$ cat config.mk
export PLATFORM = ihp-sg13g2
export DESIGN_NAME = sri_to_axilite
export DESIGN_NICKNAME = d
export VERILOG_FILES = /design/src/rtl/sri_to_axilite_pkg.sv /design/src/rtl/sri_to_axilite.sv
export SDC_FILE = /design/constraint.sdc
export NUM_CORES = 1
export LEC_CHECK = 0
export BUFFER_PORTS_ARGS = -buffer_cell sg13g2_buf_4
export CORE_AREA = 24 24 212 215
export CTS_CLUSTER_SIZE = 5
export DETAILED_ROUTE_END_ITERATION = 8
export DIE_AREA = 0 0 236 239
export PLACE_DENSITY_LB_ADDON = 0.08
export SLEW_MARGIN = 20
export SYNTH_ARGS = -nofsm -noshare
export SYNTH_HDL_FRONTEND = slang
export SYNTH_SLANG_ARGS = --single-unit
export TNS_END_PERCENT = 100
$ cat constraint.sdc
create_clock -name clk_i -period 4.3 [get_ports clk_i]
set_input_delay 0.86 -clock clk_i [delete_from_list [all_inputs] [get_ports clk_i]]
set_output_delay 0.86 -clock clk_i [all_outputs]
set_load 0.1 [all_outputs]
$ cat src/rtl/sri_to_axilite_pkg.sv
// Shared types and AXI response helpers for the SRI to AXI4-Lite master bridge.
package sri_to_axilite_pkg;

  localparam logic [1:0] AXI_RESP_OKAY   = 2'b00;
  localparam logic [1:0] AXI_RESP_EXOKAY = 2'b01;
  localparam logic [1:0] AXI_RESP_SLVERR = 2'b10;
  localparam logic [1:0] AXI_RESP_DECERR = 2'b11;

  typedef enum logic [2:0] {
    IDLE,
    WR_REQ,
    WR_RESP,
    RD_REQ,
    RD_RESP
  } sri_axi_state_t;

  function automatic logic resp_is_error(input logic [1:0] resp);
    logic err;
    err = 1'b1;
    case (resp)
      AXI_RESP_OKAY, AXI_RESP_EXOKAY:   err = 1'b0;
      AXI_RESP_SLVERR, AXI_RESP_DECERR: err = 1'b1;
      default:                          err = 1'b1;
    endcase
    return err;
  endfunction

endpackage

$ cat src/rtl/sri_to_axilite.sv
// SRI target to AXI4-Lite master bridge: one outstanding read or write at a time,
// response returned as a single-cycle sri_rvalid_o pulse.
module sri_to_axilite
  import sri_to_axilite_pkg::*;
#(
  parameter int AXI_ADDR_WIDTH = 20,
  parameter int AXI_DATA_WIDTH = 64,
  parameter int SRI_ADDR_WIDTH = 6,
  parameter int SRI_DATA_WIDTH = 64,
  parameter logic [AXI_ADDR_WIDTH-1:0] AXI_BASE_ADDR = '0
) (
  input  logic                          clk_i,
  input  logic                          rst_i,
  input  logic                          sri_en_i,
  output logic                          sri_ready_o,
  input  logic                          sri_we_i,
  input  logic [SRI_ADDR_WIDTH-1:0]     sri_addr_i,
  input  logic [SRI_DATA_WIDTH-1:0]     sri_wdata_i,
  input  logic [SRI_DATA_WIDTH/8-1:0]   sri_be_i,
  output logic                          sri_rvalid_o,
  output logic [SRI_DATA_WIDTH-1:0]     sri_rdata_o,
  output logic                          sri_error_o,
  output logic [AXI_ADDR_WIDTH-1:0]     m_awaddr_o,
  output logic                          m_awvalid_o,
  input  logic                          m_awready_i,
  output logic [AXI_DATA_WIDTH-1:0]     m_wdata_o,
  output logic [AXI_DATA_WIDTH/8-1:0]   m_wstrb_o,
  output logic                          m_wvalid_o,
  input  logic                          m_wready_i,
  input  logic [1:0]                    m_bresp_i,
  input  logic                          m_bvalid_i,
  output logic                          m_bready_o,
  output logic [AXI_ADDR_WIDTH-1:0]     m_araddr_o,
  output logic                          m_arvalid_o,
  input  logic                          m_arready_i,
  input  logic [AXI_DATA_WIDTH-1:0]     m_rdata_i,
  input  logic [1:0]                    m_rresp_i,
  input  logic                          m_rvalid_i,
  output logic                          m_rready_o,
  output sri_axi_state_t                state_o
);

  if (AXI_DATA_WIDTH != SRI_DATA_WIDTH) begin : g_width_check
    $error("AXI_DATA_WIDTH must equal SRI_DATA_WIDTH");
  end
  if (SRI_ADDR_WIDTH > AXI_ADDR_WIDTH) begin : g_addr_check
    $error("SRI_ADDR_WIDTH must not exceed AXI_ADDR_WIDTH");
  end
  if (AXI_BASE_ADDR[SRI_ADDR_WIDTH-1:0] != '0) begin : g_base_check
    $error("AXI_BASE_ADDR low SRI_ADDR_WIDTH bits must be zero");
  end

  // Handshake rule on every channel: a transfer happens on a rising edge where
  // valid and ready are both high; valid, once raised, holds with stable payload
  // until that edge and drops in the following cycle.
  sri_axi_state_t              state;
  logic                        aw_done;
  logic                        w_done;
  logic [AXI_ADDR_WIDTH-1:0]   addr_ext;
  logic                        aw_fire;
  logic                        w_fire;

  always_comb begin
    addr_ext = '0;
    addr_ext[SRI_ADDR_WIDTH-1:0] = sri_addr_i;
    addr_ext = addr_ext | AXI_BASE_ADDR;
  end

  assign aw_fire     = m_awvalid_o && m_awready_i;
  assign w_fire      = m_wvalid_o && m_wready_i;
  assign sri_ready_o = (state == IDLE);
  assign state_o     = state;

  always_ff @(posedge clk_i or posedge rst_i) begin
    if (rst_i) begin
      state        <= IDLE;
      aw_done      <= 1'b0;
      w_done       <= 1'b0;
      m_awaddr_o   <= '0;
      m_awvalid_o  <= 1'b0;
      m_wdata_o    <= '0;
      m_wstrb_o    <= '0;
      m_wvalid_o   <= 1'b0;
      m_bready_o   <= 1'b0;
      m_araddr_o   <= '0;
      m_arvalid_o  <= 1'b0;
      m_rready_o   <= 1'b0;
      sri_rvalid_o <= 1'b0;
      sri_rdata_o  <= '0;
      sri_error_o  <= 1'b0;
    end else begin
      sri_rvalid_o <= 1'b0;
      case (state)
        IDLE: begin
          if (sri_en_i) begin
            if (sri_we_i) begin
              m_awaddr_o  <= addr_ext;
              m_wdata_o   <= sri_wdata_i;
              m_wstrb_o   <= sri_be_i;
              m_awvalid_o <= 1'b1;
              m_wvalid_o  <= 1'b1;
              aw_done     <= 1'b0;
              w_done      <= 1'b0;
              state       <= WR_REQ;
            end else begin
              m_araddr_o  <= addr_ext;
              m_arvalid_o <= 1'b1;
              state       <= RD_REQ;
            end
          end
        end
        WR_REQ: begin
          // AW and W retire independently; the response phase waits for both.
          if (aw_fire) begin
            m_awvalid_o <= 1'b0;
            aw_done     <= 1'b1;
          end
          if (w_fire) begin
            m_wvalid_o <= 1'b0;
            w_done     <= 1'b1;
          end
          if ((aw_done || aw_fire) && (w_done || w_fire)) begin
            m_bready_o <= 1'b1;
            state      <= WR_RESP;
          end
        end
        WR_RESP: begin
          if (m_bvalid_i) begin
            m_bready_o   <= 1'b0;
            sri_rvalid_o <= 1'b1;
            sri_rdata_o  <= '0;
            sri_error_o  <= resp_is_error(m_bresp_i);
            state        <= IDLE;
          end
        end
        RD_REQ: begin
          if (m_arready_i) begin
            m_arvalid_o <= 1'b0;
            m_rready_o  <= 1'b1;
            state       <= RD_RESP;
          end
        end
        RD_RESP: begin
          if (m_rvalid_i) begin
            m_rready_o   <= 1'b0;
            sri_rvalid_o <= 1'b1;
            sri_rdata_o  <= m_rdata_i;
            sri_error_o  <= resp_is_error(m_rresp_i);
            state        <= IDLE;
          end
        end
        default: state <= IDLE;
      endcase
    end
  end

endmodule

==> results.toml, run 1 <==
[timing]
rsz0062_at_grt = "no"
setup_viol = 0
min_period_over_period = 0.4507
max_freq_ghz = 0.5160
drv_fanout = 1
clock_skew_ps = 4.929
tightest_slew_ps = 416.6
layout_min_cycle_time_ps = 1938
slew_headroom = 0.8338
hold_violations = 0
finalSetupTns_ps = 0
finalMaxSlewViolations = 0

[synthesis]
synth_top_area_frac = 0.6228
synth_area_sq_mm = 0.01258
yosys.area.top_type = "dfrbpq_1"
synth-seq-cells = 160
ys_top_cells_by_area = "dfrbpq_1 62%, mux2_1 13%, nand2_1 7.6%"
synthCells = 552
ys_warn_count = 1
syn_avg_cell_area_sq_um = 22.80
synthTopCellsByCount = "160 x dfrbpq_1, 131 x nand2_1, 87 x mux2_1"
yosysSeqAreaShare = 0.6228
synth_ff_type = "dfrbpq_1"
yosysMostFrequentCell = "dfrbpq_1"
synthDistinctLibCells = 25

[drt]
antenna_left = 0
dr.pass1.iters = 4
wire_per_inst_um = 34.03
routed-wl-metal3_um = 15510
wirelength_um = 32190
vias_per_cell = 5.336
initialDrtViolationCount = 164
routed-via-count = 5048
wl_metal2_um = 16430
wl_metal4_um = 251
drc = 0

[die]
taps = 0
dieWidth_um = 236
die_area_sq_mm = 0.05640
core-area_sq_mm = 0.03476
initial_core_util = 0.3620
io_pins = 342
std_cell_rows = 49
die_h_um = 239

[status]
violations = "max-fanout violations"
status = "complete, but fails checks"

[clock_tree]
hold_buffers = 0
cts_sinks = 160
cts_tree = "done"
cts_resized = 0
path_clk_slew_ps = 30
cts_inserted_buffers = 49
cts_buffer_depth = 3
clk_latency_ps = 370
cts-root-buf = "buf_8"
htreeDepth = 5
postCtsSetupRepairBufs = 0

[global_routing]
grt_max_degree = 17
gr-total-overflow = 0
antenna_found_initial = 0
grt_pass1_vias = 5743
grt_pass1_wl_um = 45890
grt_use_total = 0.07462

[cells_and_area]
drive_above_1_share = 0.3837
post-route-cell-area_sq_mm = 0.01811
final_nets = 1103
antenna_cells = 0
finalNonFillerCells = 946
area_growth_pct = 43.87

[worst_setup_path]
path_cells = "buf_1 > nor3_2 > buf_4"
startpoint_type = "register"
cpPeakStageDelay_ps = 210
critPathSlowestCell = "buf_4"
critical_path.top_delay_family = "buffers and inverters"
worst-endpoint-required_ps = 3440
r2r-end = "sri_rdata_o[58]"
worst-path-max-fanout = 6
worstPathArrival_ps = 1080
path_buf_inv = 2
r2r_slack_ps = 2530
end_kind = "primary output"
crit_type = "register to primary output"
reg2reg_depth = 10
rr_startpoint = "state_o[2]"

[worst_hold_path]
hold_depth = 2
min_from = "sri_rdata_o[4]"
hold_path_class = "register to register"
min_to = "sri_rdata_o[4]"

[flow_run]
max-cap-violations = 0

[placement]
numPlacedInstances = 897
gp_congestion = 0.5797
hpwlAfterDp_um = 27090
place_area_sq_mm = 0.01660
io_buffer_count = 311

[pwr]
ir_drop_uv = 8959
p_leak_nw = 1205
p_per_area_mw_per_mm2 = 428.0
-- layout by cell type, fill, tap and decap left out --
cell and count:
a21oi_1 7, mux2_1 87, o21ai_1 66, nor3_1 2, a22oi_1 1, nor2b_1 1, buf_4 311, and3_2 1
and2_1 2, dfrbpq_1 160, tielo 28, inv_2 1, nand2_1 131, inv_1 6, buf_8 33, buf_16 16
nand4_1 2, a21o_1 3, nor2_1 7, nand3_1 2, nor3_2 1, a221oi_1 1, buf_1 72, nand3b_1 5
-- worst register-to-register path, stage by stage, from the launching register on --
cell and delay, ps:
dfrbpq_1 200, buf_1 170, nand3b_1 120, a21o_1 200
buf_1 180, buf_1 150, buf_1 150, buf_1 160
buf_1 180, nand2_1 80, o21ai_1 50
-- per-layer routing --
metal,part of all wire,GRT usage,up-vias
Metal1,-,-,2710
Metal2,0.51,0.1733,2315
Metal3,0.48,0.1278,23
Metal4,0.0078,0.001520,0
Metal5,0,0,-
-- stage by stage --
| step | total power [W] | hold WS, ps | setup slack [ps] | utilization |
|---|---|---|---|---|
| floorplan | 0.005443 | 264.8 | 509.1 | - |
| global placement | 0.006193 | 274.6 | 2072 | 0.4776 |
| detailed placement | 0.006213 | 277.8 | 2046 | 0.4776 |
| CTS | 0.007817 | 285.4 | 2289 | 0.5209 |
| global route | 0.008014 | 297.1 | 2260 | 0.5209 |
| finish | 0.007749 | 282.6 | 2362 | 0.5209 |
-- final cells by class --
cell class	count	area, sq um
fill	1905	16660
sequential	160	7838
timing repair buffer	383	5037
multi-input combinational	319	3484
clock buffer	49	1504
tie	28	203.2
inverter	7	39.92
-- where the power goes --
part           switching (W)  total [W]  internal [W]
clock network       0.000482    0.00159       0.00110
logic                0.00232    0.00322      0.000903
registers           0.000197    0.00294       0.00274
-- state kept, by name (all words and copies together), names as in the netlist --
register      count
aw_done           1
m_araddr_o        6
m_arvalid_o       1
m_awaddr_o        6
m_awvalid_o       1
m_bready_o        1
m_rready_o        1
m_wdata_o        64
m_wstrb_o         8
m_wvalid_o        1
sri_error_o       1
sri_rdata_o      64
sri_rvalid_o      1
state_o           3
w_done            1
-- how the worst max path moves through the flow --
stage               startpoint              end  cells after the start
detailed placement  m_bvalid_i  sri_rdata_o[58]                     10
CTS                 state_o[0]      sri_ready_o                      3
global placement    m_bvalid_i  sri_rdata_o[60]                     10
finish              state_o[0]      sri_ready_o                      3
floorplan                rst_i          aw_done                      1
global route        state_o[0]      sri_ready_o                      3
-- logic make-up (layout without fill, tap and decap cells) --
family / count (synthesis) / count (layout) / synth area share
other cells: 1 / 28 / 0.0005767
mux: 87 / 87 / 0.1254
simple gates: 154 / 154 / 0.09371
compound gates: 78 / 78 / 0.05767
flops: 160 / 160 / 0.6228
buf+inv: 72 / 439 / 0.09977
No activity file was read; power rests on OpenSTA's default activity.
==> inputs of run 2 (changes only) <==
Clock period 4.3 ns to 1.6 ns, I/O delays scaled along.
==> run 2 against run 1 <==
  * The run still ends with max-fanout violations unresolved
  * Sequential share of layout area is 0.57 points lower
  * Total power grew to 2.7 times the previous value
  * Worst hold slack worse by 170 ps
  * Register-to-register slack worse by 2300 ps
  * Largest power group unchanged
==> results.toml, run 2 (synthesized netlist as in run 1, its figures left out) <==
[clock_tree]
path_clk_slew_ps = 30
cts_inserted_buffers = 49
cts_resized = 0
htreeDepth = 5
hold_buffers = 0
cts_buffer_depth = 3
cts-root-buf = "buf_8"
postCtsSetupRepairBufs = 0
cts_sinks = 160
clk_latency_ps = 370
cts_tree = "done"

[placement]
pre_cts_slack_ps = 184.2
gp_congestion = 0.5909
hpwlAfterDp_um = 27910
io_buffer_count = 311

[cells_and_area]
post-route-util = 0.5282
antenna_cells = 0
drive_above_1_share = 0.4048
largestRegisters = "m_wdata_o x64, sri_rdata_o x64, m_wstrb_o x8"
mostFrequentLayoutCells = "314 x buf_4, 157 x dfrbpq_1, 131 x nand2_1"
final_nets = 1117
mostFrequentLayoutCell = "buf_4"
area_growth_pct = 45.91

[global_routing]
antenna_found_initial = 0
grt_use_total = 0.07645
gr-total-overflow = 0
grt_pass1_vias = 5828
grt_pass1_wl_um = 47180
grt_max_degree = 17

[timing]
layout_setup_ws_ps = 261.3
hold_violations = 0
whs_ps = 116.7
clock_skew_ps = 4.991
setup_viol = 0
min_period_over_period = 0.8367
rsz0062_at_grt = "no"
tightest_slew_ps = 385.6
slew_headroom = 0.8462
drv_fanout = 1
finalMaxSlewViolations = 0
max_freq_ghz = 0.7470
layout_min_cycle_time_ps = 1339

[drt]
wirelength_um = 32970
wl_metal2_um = 17570
routed-wl-metal3_um = 15220
antenna_left = 0
routed-via-count = 5138
wire_per_inst_um = 34.31
dr.pass1.iters = 4
initialDrtViolationCount = 199
drc = 0
vias_per_cell = 5.347
wl_metal4_um = 189

[worst_setup_path]
worst-path-max-fanout = 8
critPathSlowestCell = "and3_2"
crit_type = "register to register"
path_cells = "nor3_2 > and3_2 > buf_2 > buf_1 > mux2_1"
cpPeakStageDelay_ps = 260
worstPathArrival_ps = 1590
end_kind = "register"
critical_path.top_delay_family = "buffers and inverters"
worst-endpoint-required_ps = 1850
startpoint_type = "register"
path_buf_inv = 2

[worst_hold_path]
hold_path_class = "input pin to register"

[status]
status = "complete, but fails checks"
violations = "max-fanout violations"

[die]
die_h_um = 239
die_area_sq_mm = 0.05640
dieWidth_um = 236
core-area_sq_mm = 0.03476
std_cell_rows = 49
taps = 0
initial_core_util = 0.3620
io_pins = 342

[flow_run]
max-cap-violations = 0

[pwr]
p_per_area_mw_per_mm2 = 1144
ir_drop_uv = 24990
p_leak_nw = 1192
==> run 2: metrics by stage <==
step                      area (sq um)  instances  total power, W  TNS [ps]
after floorplan                  12800        579         0.01459    -10330
after global placement           16850        911         0.01679         0
after detailed placement         16850        911         0.01685         0
after CTS                        18360        961         0.02118         0
after global routing             18360        961         0.02171         0
final                            18360        961         0.02101         0
==> run 2: worst register-to-register path: cells and delay by family (launching register included) <==
| kind | cells | stage delay, ps |
|---|---|---|
| buffers and inverters | 2 | 430 |
| AND/OR/NAND/NOR | 2 | 390 |
| multiplexers | 1 | 210 |
| flip-flops | 1 | 190 |
==> run 2: power by group <==
group / switching, W / total, W / internal (W)
registers: 0.000534 / 0.00792 / 0.00738
logic: 0.00627 / 0.00881 / 0.00253
clock network: 0.00131 / 0.00428 / 0.00297
total: 0.00812 / 0.0210 / 0.0129
==> run 2: area by class of cell <==
class                   instances  area (sq um)
repair buffers                397          5264
fillers                      1901         16400
flip-flops and latches        160          7844
tie cells                      28         203.2
inverters                       7         45.36
clock buffers                  50          1511
multi-input cells             319          3495
==> run 2: worst paths after layout <==
path                                  from         endpoint  slack, ps  cells after the start
max                             state_o[2]    m_wdata_o[41]        260                      5
max reg2reg                     state_o[2]    m_wdata_o[41]        260                      5
min                             m_rvalid_i       state_o[2]        120                      2
min in group asynchronous            rst_i   sri_rdata_o[7]        300                      3
max in group asynchronous            rst_i     m_wstrb_o[6]        880                      4
min reg2reg                sri_rdata_o[19]  sri_rdata_o[19]        280                      2
==> run 2: metal layers <==
layer	vias to the layer above	track usage	part of all wire
Metal1	2737	-	-
Metal2	2383	0.1844	0.53
Metal3	18	0.1267	0.46
Metal5	-	0	0
Metal4	0	0	0.0057
==> inputs of run 3 (changes only) <==
Settings changed: ABC_AREA from default to 1, CORE_AREA 24 24 212 215 to 24 24 209 212, DIE_AREA 0 0 236 239 to 0 0 233 236.
Clock period 1.6 ns to 1.26 ns, I/O delays scaled along.
==> run 3 against run 2 <==
  * The flow still finishes with violations (max-fanout violations)
  * Highest routed layer is now Metal5
  * Combinational power increased by 31%
  * Routed wire length increased by 1.8%
  * Worst setup slack got worse by 200 ps
==> results.toml, run 3 <==
[drt]
routed-via-count = 5425
routed-wl-metal3_um = 14710
antenna_left = 0
wirelength_um = 33560
initialDrtViolationCount = 233
vias_per_cell = 5.308
wl_metal4_um = 327
dr.pass1.iters = 4
wire_per_inst_um = 32.84
wl_metal2_um = 18520
drc = 0

[status]
violations = "max-fanout violations"
status = "complete, but fails checks"

[pwr]
power.total_w = 0.02697
p_per_area_mw_per_mm2 = 1433
switching_share = 0.3870
power_switching_w = 0.01044
p_seq_frac = 0.372
internal-power_w = 0.01653
power_frac_comb = 0.426
p_leak_nw = 1138
ir_drop_uv = 23040
power_frac_clock = 0.202

[clock_tree]
cts_inserted_buffers = 49
cts-root-buf = "buf_8"
cts_buffer_depth = 3
cts_tree = "done"
path_clk_slew_ps = 30
cts_sinks = 160
htreeDepth = 5
hold_buffers = 0
clk_latency_ps = 370

[worst_hold_path]
hold_path_class = "input pin to register"
hold_depth = 3

[worst_setup_path]
path_cells = "nor3_2 > buf_4 > buf_16"
crit_type = "register to primary output"
startpoint_type = "register"
cpPeakStageDelay_ps = 210
critical_path.top_delay_family = "buffers and inverters"
reg2reg_depth = 7
cp.depth = 3
worstPathArrival_ps = 950
worst-path-max-fanout = 5
end_kind = "primary output"
path_buf_inv = 2
worst-endpoint-required_ps = 1010
critPathSlowestCell = "dfrbpq_2"

[cells_and_area]
largestRegisters = "m_wdata_o x64, sri_rdata_o x64, m_wstrb_o x8"
final_nets = 1178
drive_above_1_share = 0.4129
fillers = 1833
antenna_cells = 0
mostFrequentLayoutCell = "buf_4"
area_growth_pct = 54.66
mostFrequentLayoutCells = "317 x buf_4, 157 x dfrbpq_1, 82 x inv_1"
post-route-util = 0.5499

[die]
die_area_sq_mm = 0.05499
die_h_um = 236
io_pins = 342
dieWidth_um = 233
initial_core_util = 0.3555
std_cell_rows = 49
taps = 0
core-area_sq_mm = 0.03423

[synthesis]
syn_avg_cell_area_sq_um = 20.73
synthCells = 587
synth_ff_type = "dfrbpq_1"
ys_warn_count = 1
synth_top_area_frac = 0.6441
synth-seq-cells = 160
synth_comb_area_leader = "multiplexers"
synth_xor_area_frac = 0
yosysSeqAreaShare = 0.6441
ys_top_cells_by_area = "dfrbpq_1 64%, mux2_1 11%, o21ai_1 5.6%"
synth_compound_area_frac = 0.06292
synth_mux_area_frac = 0.1074
yosysMostFrequentCell = "dfrbpq_1"
synthTopCellsByCount = "160 x dfrbpq_1, 84 x inv_1, 75 x o21ai_1"
synth_simple_gate_area_share = 0.08737
synth_area_sq_mm = 0.01217
yosys.area.top_type = "dfrbpq_1"
synthDistinctLibCells = 22

[timing]
hold_violations = 0
layout_min_cycle_time_ps = 1197
setup_viol = 0
rsz0062_at_grt = "yes"
finalMaxSlewViolations = 0
tightest_slew_ps = 255.6
clock_skew_ps = 5.456
min_period_over_period = 0.9503
max_freq_ghz = 0.8351
slew_headroom = 0.8981
drv_fanout = 1

[global_routing]
grt_pass1_wl_um = 48300
grt_pass1_vias = 6036
gr-total-overflow = 0
antenna_found_initial = 0
grt_use_total = 0.08051
grt_max_degree = 17

[placement]
hpwlAfterDp_um = 28070
gp_congestion = 0.6068
io_buffer_count = 311

[flow_run]
max-cap-violations = 0
## run 3: cell count changes after synthesis, sizes merged, moves of 4 or more
cell and delta:
inv +77, mux2 -15, nor2b +4, nand3 +66, nor2 +6, nand3b -4
o21ai +9, nand2 -102
## run 3: metal layers
metal | vias to the layer above | global-route usage | part of all wire
Metal1 | 2869 | - | -
Metal2 | 2516 | 0.2034 | 0.55
Metal3 | 38 | 0.1265 | 0.44
Metal4 | 2 | 0.0008827 | 0.0097
Metal5 | - | 0 | 0.00021
## run 3: worst min-delay path, stage by stage
cell	delay [ps]
buf_4	60
nand3_1	40
o21ai_1	40
## run 3: timing repair
action,CTS,global route
endpoints found under the setup margin,29,71
gates resized for setup,5,21
setup buffers,2,11
hold endpoints to repair,0,0
pin swaps,0,7
## run 3: logic make-up after synthesis
family / Yosys count
flops: 160
buf+inv: 148
simple gates: 122
compound gates: 84
mux: 72
other cells: 1
## run 3: path summary, 6_finish.rpt
path                                from         endpoint  slack, ps
max                           state_o[1]      sri_ready_o         60
min                        m_rdata_i[22]  sri_rdata_o[22]         50
max reg2reg                   state_o[1]     m_wdata_o[8]         70
min reg2reg                   m_bready_o       m_bready_o        290
max in group asynchronous          rst_i    m_wdata_o[23]        560
min in group asynchronous          rst_i    m_wdata_o[55]        120
## run 3: final cells by class
cell class,count,area [sq um],area share
flip-flops and latches,160,7844,0.4168
clock buffers,50,1511,0.08030
tie cells,28,203.2,0.01080
multi-input cells,278,3170,0.1684
repair buffers,422,5628,0.2990
inverters,84,464.5,0.02468
## run 3: metrics by stage
| stage | setup WS [ps] | setup TNS [ps] | hold WS (ps) | cells | area (sq um) |
|---|---|---|---|---|---|
| floorplan | -518.0 | -43220 | 279.7 | 614 | 12480 |
| CTS | 2.540 | 0 | 22.16 | 1011 | 18620 |
| finish | 62.57 | 0 | 49.99 | 1022 | 18820 |
| global placement | -22.21 | -166.9 | 283.4 | 959 | 17080 |
| detailed placement | -29.05 | -169.9 | 288.7 | 959 | 17080 |
| global route | -16.32 | -19.56 | 16.15 | 1022 | 18820 |
## run 3: power groups by stage
stage	clock, W	combinational, W	sequential, W
6_report	0.00545	0.0115	0.0100
5_1_grt	0.00578	0.0119	0.0102
4_1_cts	0.00554	0.0114	0.0101
3_5_place_dp	0	0.0113	0.0101
3_3_place_gp	0	0.0113	0.0101
2_1_floorplan	0	0.00225	0.0159
